`src/rtl/sqrt_iter.sv`:
```
// Multi-cycle restoring integer square root, one root bit per clock.
// Returns floor or round-to-nearest root plus the floor remainder.
module sqrt_iter #(
  parameter int WIDTH = 16,
  parameter int RW    = WIDTH / 2
) (
  input  logic             clk,
  input  logic             reset,
  input  logic             start,
  input  logic [WIDTH-1:0] data_in,
  input  logic             round_en,
  output logic             busy,
  output logic             done,
  output logic [RW-1:0]    root,
  output logic [RW:0]      remainder
);

  if ((WIDTH % 2) != 0 || WIDTH < 4 || RW != WIDTH / 2) begin : g_bad_width
    $error("sqrt_iter: WIDTH must be even and >= 4, RW must be WIDTH/2");
  end

  localparam int CW = $clog2(RW) + 1;

  typedef enum logic [1:0] {
    IDLE,
    CALC,
    DONE
  } state_t;

  state_t            state;
  state_t            state_nxt;
  logic [WIDTH-1:0]  opnd;
  logic [RW-1:0]     proot;
  logic [RW-1:0]     prem;
  logic [CW-1:0]     cnt;
  logic              rnd;

  logic              load;
  logic              last;
  logic              fit;
  logic [RW+1:0]     shifted;
  logic [RW+1:0]     trial;
  logic [RW+1:0]     rem_nxt;
  logic [RW-1:0]     root_nxt;
  logic [RW-1:0]     root_fin;

  assign load = start && (state != CALC);
  assign last = (state == CALC) && (cnt == CW'(RW - 1));
  assign busy = (state == CALC);
  assign done = (state == DONE);

  // Partial remainder stays below 2^RW until the last step, so RW bits suffice.
  always_comb begin
    shifted  = {prem, opnd[WIDTH-1 -: 2]};
    trial    = {proot, 2'b01};
    fit      = (shifted >= trial);
    rem_nxt  = fit ? (shifted - trial) : shifted;
    root_nxt = {proot[RW-2:0], fit};
    root_fin = root_nxt;
    if (rnd && (rem_nxt > {2'b00, root_nxt}) && !(&root_nxt))
      root_fin = root_nxt + RW'(1);
  end

  always_ff @(posedge clk or posedge reset) begin
    if (reset) state <= IDLE;
    else       state <= state_nxt;
  end

  always_comb begin
    state_nxt = state;
    unique case (state)
      IDLE:    if (start) state_nxt = CALC;
      CALC:    if (last)  state_nxt = DONE;
      DONE:    state_nxt = start ? CALC : IDLE;
      default: state_nxt = IDLE;
    endcase
  end

  always_ff @(posedge clk or posedge reset) begin
    if (reset) begin
      opnd      <= '0;
      proot     <= '0;
      prem      <= '0;
      cnt       <= '0;
      rnd       <= 1'b0;
      root      <= '0;
      remainder <= '0;
    end else if (load) begin
      opnd  <= data_in;
      rnd   <= round_en;
      proot <= '0;
      prem  <= '0;
      cnt   <= '0;
    end else if (state == CALC) begin
      opnd  <= {opnd[WIDTH-3:0], 2'b00};
      proot <= root_nxt;
      prem  <= rem_nxt[RW-1:0];
      cnt   <= cnt + CW'(1);
      if (last) begin
        root      <= root_fin;
        remainder <= rem_nxt[RW:0];
      end
    end
  end

endmodule

```
`config.mk`:
```
export PLATFORM = ihp-sg13g2
export DESIGN_NAME = sqrt_iter
export DESIGN_NICKNAME = d
export VERILOG_FILES = /design/src/rtl/sqrt_iter.sv
export SDC_FILE = /design/constraint.sdc
export NUM_CORES = 1
export LEC_CHECK = 0
export BUFFER_PORTS_ARGS = -buffer_cell sg13g2_buf_2
export CAP_MARGIN = 5
export CORE_UTILIZATION = 65
export DETAILED_ROUTE_END_ITERATION = 8
export GPL_ROUTABILITY_DRIVEN = 1
export PLACE_DENSITY = 0.93
export RECOVER_POWER = 50
export SYNTH_ARGS = -nofsm -noshare
export SYNTH_HDL_FRONTEND = slang
export SYNTH_SLANG_ARGS = --single-unit
export TNS_END_PERCENT = 1
```
`constraint.sdc`:
```
create_clock -name clk -period 4.1 [get_ports clk]
set_clock_uncertainty 0.05 [all_clocks]
set_input_delay 0.205 -clock clk [delete_from_list [all_inputs] [get_ports clk]]
set_output_delay 0.205 -clock clk [all_outputs]
set_load 0.005 [all_outputs]
```
==> results of run 1 <==
routing by layer:
metal | up-vias | part of all wire | routed length, µm | GRT usage
Metal1 | 1892 | - | - | -
Metal2 | 1760 | 0.49 | 6730 | 0.257
Metal3 | 215 | 0.43 | 5910 | 0.148
Metal4 | 16 | 0.079 | 1090 | 0.00572
Metal5 | - | 0.0077 | 107 | 0
sequential cells by signal, indices dropped and copies added (netlist names):
name and count:
opnd 16, remainder 9, prem 8, proot 8
root 8, cnt 4, state 2, rnd 1
metrics by stage:
step	worst slack (ns)	cell area, µm²	utilization	hold WS [ns]	instances
floorplan	2.02	7140	-	0.210	494
global placement	1.51	7410	0.697	0.216	541
detailed placement	1.46	7410	0.697	0.223	541
CTS	1.45	7540	0.710	0.0841	550
global route	1.21	7510	0.707	0.0719	550
finish	1.38	7510	0.707	0.0943	550
cell usage after synthesis:
library cell,n,area share
buf_2,10,0.013
a221oi_1,14,0.028
nand3_1,12,0.015
nor2_2,1,0.0015
or3_1,7,0.012
nand2b_1,15,0.019
nor3_1,12,0.015
a21oi_2,4,0.0081
nor2_1,25,0.025
or4_1,5,0.010
a22oi_1,6,0.0091
nor2b_1,27,0.034
dfrbpq_1,56,0.38
and2_1,8,0.010
or2_1,5,0.0064
xnor2_1,10,0.020
and3_2,1,0.0018
and4_1,3,0.0061
o21ai_1,70,0.089
buf_1,25,0.025
and3_1,9,0.016
or3_2,1,0.0020
a21o_2,3,0.0061
nand2_1,48,0.049
nor4_1,5,0.0076
mux2_1,9,0.023
xor2_1,3,0.0061
buf_4,7,0.014
buf_8,4,0.013
nand3b_1,18,0.032
nor4_2,3,0.0092
a21oi_1,29,0.037
a21o_1,7,0.012
inv_1,18,0.014
nor3_2,2,0.0046
nand4_1,11,0.017
nor2b_2,1,0.0018
kinds of logic (layout without fill, tap and decap cells):
family / Yosys count / count (layout) / synth area share
AND/OR/NAND/NOR: 219 / 219 / 0.297
AO/OA/AOI/OAI: 133 / 133 / 0.190
buffers and inverters: 64 / 120 / 0.0793
flip-flops: 56 / 56 / 0.384
XOR/XNOR: 13 / 13 / 0.0264
multiplexers: 9 / 9 / 0.0229
layout make-up:
type | instances | area [µm²]
fill | 518 | 3120
timing repair buffer | 93 | 713
inverter | 18 | 98.0
clock buffer | 9 | 131
multi-input combinational | 374 | 3830
sequential | 56 | 2740
final timing paths:
check                                  start      endpoint  slack [ns]  cells past startpoint
worst max-delay path                proot[1]       root[3]        1.38                     12
worst min-delay path              data_in[0]       opnd[0]        0.09                      3
worst max register to register      proot[1]       root[3]        1.38                     12
worst min register to register  remainder[8]  remainder[8]        0.24                      2
max in group asynchronous              reset  remainder[5]        3.03                      5
min in group asynchronous              reset       prem[0]        0.19                      2
worst max-delay path: cells and delay by family (launching register included):
| family | cells | cell delay [ns] |
|---|---|---|
| simple gates | 3 | 0.61 |
| buf+inv | 2 | 0.29 |
| compound gates | 6 | 1.14 |
| mux | 1 | 0.25 |
| flops | 1 | 0.22 |
==> run metrics, run 1 <==
worst path required time=4.16 ns; htree depth=3; initial core utilization=0.671; root buffer cell=buf_4; All-Layer GR Usage=0.0992; RSZ-0062 raised after global routing=no; total grt overflow=0; most frequent cells in the layout=buf_1, o21ai_1, dfrbpq_1; number of setup violations in the final report=0; crit path kind=flip-flop to flip-flop; TritonCTS Buffers=9; crit path time final=2.72 ns; worst hold path class=input pin to flip-flop; Mapped Avg Cell Area=14.4 µm²; Area Overhead vs Synth=5.26%; cells after synthesis=494; # port buffers=38; Clock Sinks=56; CTS tree=done; Slew headroom=0.837; Peak Freq=approximately 370 MHz; Seq cells post-synth=56; clock latency on the worst-skew pair=about 0.24 ns; Tap Cells=0; sequential area share after synthesis=0.384; first-pass GRT wire length=22.6 mm; clock tree buffer depth=2; DRC=0; Tcrit/Tclk final=0.662; initial antenna violation count=0; CP max stage delay=0.37 ns; Critical Path Fanout Max=8; Critical Path Source Type=flip-flop; synth warn=1; setup bufs post-CTS=0; first-pass iteration count of the detailed router=5; Max Cap Viol=0; Placer Congestion=0.518; CORE AREA=10600 µm²; # rows=27; final number of hold-violating endpoints=0; DP Wirelength=10.9 mm; DR vias=roughly 3900; Worst Tran Pin Value=0.408 ns; commonest non-fill, non-tap cell in the layout=buf_1; DRT iter0 DRCs=319; Ports=39; die width=between 100 and 150 µm; crit path capture type=flip-flop; share of layout cells above drive strength 1=0.0836; per-cell routed wire length=roughly 25 µm; CTS clk-pin slew, worst paths=0.05 ns; die area=about 20000 µm²; Final TNS setup=0 ns; Post-Syn Area=7140 µm²; Die Span Y=about 140 µm; CTS resizes=0; Post-Syn Nets=514; Max Slew Vio Count=0; DRT Wirelength=13.8 mm; largest net degree at the start of global routing=9; critical-path cell list=buf_1 -> inv_1 -> a221oi_1 -> a21o_2 -> a221oi_1 -> mux2_1 -> nor4_2 -> a22oi_1 -> and3_2 -> a21o_2 -> o21ai_1 -> nand4_1; worst path arrival time=roughly 2.8 ns; Post-layout nets=572; vias in the first global route=3682; post-route ant nets=0; # diodes=0; Cell variety after synth=37; crit path max-delay cell type=a221oi_1; Hold Buf Count CTS=0; Via-to-Cell Ratio=7.06; status=complete, no violations; max-fanout violation count=0
Power of run 1 is not shown: default switching activity piles up to over one toggle a cycle in this logic, so the estimate is an artifact.
==> run 2, diff against run 1 <==
Settings changed: CORE_UTILIZATION 65 to 55, PLACE_DENSITY 0.93 to 0.84.
Clock period 4.1 ns to 2.23 ns, I/O delays scaled along.
==> run 2 against run 1 <==
Final area is 7.5% higher. Flip-flop and latch count did not move. Utilization down 5.6 points. Worst setup slack got worse by 1.4 ns. Highest routed layer unchanged.
==> run metrics, run 2 (synthesis gave the netlist of run 1 again) <==
All-Layer GR Usage=0.0905; Area Overhead vs Synth=13.2%; Clock Sinks=56; CTS clk-pin slew, worst paths=0.06 ns; Hold Crit Depth=3; worst path arrival time=2.28 ns; CTS tree=done; critical-path cell list=inv_1 -> a221oi_1 -> buf_1 -> nor2_1 -> a221oi_1 -> mux2_1 -> nor4_2 -> a22oi_1 -> and3_2 -> buf_1 -> a21oi_2 -> nand4_1 -> nand3_1; most frequent cells in the layout=buf_1, o21ai_1, nand2_1, dfrbpq_1, buf_2; first-pass GRT wire length=23.7 mm; Tap Cells=0; Via-to-Cell Ratio=6.81; R2R cell count=13; DRT iter0 DRCs=439; crit path max-delay cell type=dfrbpq_1; die width=149 µm; Die Span Y=149 µm; max-fanout violation count=0; worst path required time=2.30 ns; clock tree buffer depth=2; CP max stage delay=0.27 ns; final number of hold-violating endpoints=0; Max Slew Vio Count=0; per-cell routed wire length=25.2 µm; Slew headroom=0.878; number of setup violations in the final report=0; post-route ant nets=0; # diodes=0; initial core utilization=0.575; first-pass iteration count of the detailed router=4; reg2reg end=root[2]; commonest non-fill, non-tap cell in the layout=buf_1; Worst Tran Pin Value=between 0.3 and 0.4 ns; largest net degree at the start of global routing=9; pre-CTS worst setup slack=-0.0117 ns; DR vias=4111; Critical Path Fanout Max=7; crit path capture type=flip-flop; Critical Path Source Type=flip-flop; DRC=0; initial antenna violation count=0; RSZ-0062 raised after global routing=yes; status=complete, no violations; CORE AREA=12400 µm²; TritonCTS Buffers=9; Peak Freq=451 MHz; most flop-heavy register=opnd; top flop regs=opnd x16, remainder x9; root buffer cell=buf_4; DP Wirelength=11.4 mm; startpoint of the worst register-to-register path=prem[0]; WHS Endpoint=opnd[6]; Tcrit/Tclk final=0.994; Post-layout nets=626; # rows=29; Final Worst Setup Slack=0.0128 ns; # port buffers=38; crit path time final=around 2.2 ns; total grt overflow=0; die area=about 22000 µm²; Max Cap Viol=0; clock latency on the worst-skew pair=0.24 ns; htree depth=3; flip-flop count of the largest register after layout=16; Ports=39; Placer Congestion=just over 0.5; Worst R2R Setup Slack=0.01 ns; crit path kind=flip-flop to flip-flop; DRT Wirelength=15.2 mm; share of layout cells above drive strength 1=0.142; vias in the first global route=3896; min-delay src=data_in[6]; worst hold path class=input pin to flip-flop
run 2: layer usage:
metal,routed length (µm),vias up,track usage
Metal5,14,-,0
Metal1,-,1995,-
Metal3,6180,250,0.136
Metal4,1220,4,0.00125
Metal2,7780,1862,0.236
run 2: layout make-up:
cell class                 count  area [µm²]
fill                         618        4340
multi-input combinational    374        3910
sequential                    56        2760
timing repair buffer         147        1180
clock buffer                   9         131
inverter                      18        98.0
run 2: per-stage QoR:
stage	utilization	TNS, ns	std cells	instance area, µm²	hold WS, ns
after global placement	0.611	0	564	7590	0.221
after detailed placement	0.611	-0.0281	564	7590	0.217
final	0.650	0	604	8080	0.0411
after global routing	0.650	-0.521	604	8080	0.0254
after floorplan	-	0	494	7140	0.171
after CTS	0.627	0	578	7790	0.00659
run 2: worst max-delay path, delay by kind of cell (launching register included):
family          cells  cell delay, ns
simple gates        5            0.62
compound gates      4            0.59
buf+inv             3            0.32
flops               1            0.27
mux                 1            0.23
run 2: worst max path at each step:
stage,from,end,slack (ns)
2_1_floorplan,opnd[15],root[6],0.15
3_3_place_gp,opnd[15],root[5],0.04
3_5_place_dp,proot[5],root[1],-0.01
4_1_cts,proot[1],root[4],0.03
5_1_grt,opnd[14],root[5],-0.09
6_report,prem[0],root[2],0.01
run 2: what timing repair did:
item,in CTS,in global routing
gates cloned,0,0
gates resized for setup,1,33
setup endpoints to repair,7,8
pin swaps,2,36
setup buffers,3,25
hold endpoints to repair,2,1
hold buffers,2,1
Power of run 2 is left out for the same reason.
==> run 3, diff against run 2 <==
Settings changed: GPL_TIMING_DRIVEN from default to 0.
==> run 3 against run 2 <==
The run now ends with setup timing unresolved. Critical path depth increased by 4. Global-route usage up 3.0 points. Fmax fell by 8.5%.
==> run metrics, run 3 (synthesis gave the netlist of run 1 again) <==
status=finished, violations left; violated checks=setup timing; Area Overhead vs Synth=25.9%; DRT iter0 DRCs=554; post-route insts no fill=675; Peak Freq=413 MHz; most flop-heavy register=opnd; Critical Path Fanout Max=4; DRC=0; final number of hold-violating endpoints=0; Worst Tran Pin Value=0.376 ns; Tap Cells=0; Placer Congestion=0.492; share of layout cells above drive strength 1=0.175; All-Layer GR Usage=0.120; first-pass iteration count of the detailed router=5; Critical Path Source Type=flip-flop; first-pass GRT wire length=between 30 and 40 mm; Ports=39; total grt overflow=0; largest net degree at the start of global routing=9; max-fanout violation count=0; Post-layout nets=697; Final Worst Setup Slack=-0.193 ns; crit path kind=flip-flop to flip-flop; DP Wirelength=approximately 13 mm; Max Slew Vio Count=0; DRT Wirelength=a little under 20 mm; clock latency on the worst-skew pair=0.23 ns; CORE AREA=between 10000 and 15000 µm²; # port buffers=37; CTS clk-pin slew, worst paths=0.05 ns; number of setup violations in the final report=8; per-cell routed wire length=29.4 µm; # rows=29; Tcrit/Tclk final=1.09; initial core utilization=0.575; root buffer cell=buf_4; die area=22200 µm²; top flop regs=opnd x16, remainder x9; clock tree buffer depth=2; # diodes=0; Die Span Y=149 µm; Via-to-Cell Ratio=roughly 7; initial antenna violation count=0; htree depth=3; commonest non-fill, non-tap cell in the layout=buf_1; die width=149 µm; worst hold path class=input pin to flip-flop; vias in the first global route=4553; Clock Sinks=56; worst path required time=2.29 ns; Placed Cells=578; worst path arrival time=approximately 2.5 ns; crit path capture type=flip-flop; post-route ant nets=0; crit path time final=between 2 and 2.5 ns; CTS tree=done; DR vias=about 4800; post-layout util=0.724; Max Cap Viol=0; most frequent cells in the layout=buf_1, o21ai_1, dfrbpq_1; TritonCTS Buffers=9; RSZ-0062 raised after global routing=yes; Slew headroom=0.850; flip-flop count of the largest register after layout=16
## run 3: cell types whose count changed in the layout (fill, tap and decap cells not counted), moves of 3 or more
cell,delta
buf_4,+8
buf_1,+52
a21oi_2,+4
a21oi_1,-4
nand2_1,-3
buf_16,+3
buf_8,+10
inv_2,+3
inv_1,-4
nand2_2,+3
## run 3: final cells by class
class | count | area (µm²)
inverters | 18 | 116
fillers | 533 | 3430
clock buffers | 9 | 131
multi-input cells | 374 | 3960
repair buffers | 181 | 1650
plain buffers | 37 | 377
flip-flops and latches | 56 | 2750
## run 3: timing repair
action / in CTS / in global routing
setup buffers: 83 / 21
endpoints found under the hold margin: 2 / 0
setup endpoints to repair: 10 / 8
hold buffers: 2 / 0
gates resized for setup: 69 / 22
pin swaps: 34 / 45
## run 3: worst max-delay path, cell delays in order (launching register included)
cell	delay, ns
dfrbpq_2	0.20
buf_8	0.08
buf_16	0.07
buf_1	0.09
nor2b_1	0.07
nor3_2	0.15
nor2_2	0.07
a221oi_1	0.20
buf_4	0.17
mux2_1	0.17
nor4_2	0.14
buf_2	0.14
and2_1	0.13
a21o_2	0.11
buf_1	0.10
nand2_2	0.06
a221oi_1	0.18
mux2_1	0.13
## run 3: final timing paths
kind | slack [ns] | startpoint | end | cells after the start
setup / recovery | -0.19 | prem[1] | root[0] | 17
hold / removal | 0.03 | round_en | rnd | 2
setup reg to reg | -0.19 | prem[1] | root[0] | 17
hold reg to reg | 0.24 | remainder[5] | remainder[5] | 2
max in group asynchronous | 1.26 | reset | proot[2] | 6
min in group asynchronous | 0.16 | reset | proot[5] | 3
## run 3: layer usage
metal	track usage	vias up	wire length, µm
Metal5	0	-	96
Metal4	0.0287	18	2990
Metal3	0.158	446	7570
Metal2	0.315	2190	9220
Metal1	-	2150	-
## run 3: per-stage QoR
step / TNS (ns) / cell area, µm² / hold slack, ns / worst slack [ns]
final: -1.15 / 8990 / 0.0266 / -0.193
after global routing: -2.06 / 8990 / 0.00196 / -0.289
after CTS: 0 / 8810 / 0.0136 / 0.000548
after detailed placement: -4.94 / 7810 / 0.225 / -0.654
after global placement: -1.40 / 7470 / 0.221 / -0.214
after floorplan: 0 / 7140 / 0.171 / 0.152
Power of run 3 is left out for the same reason.
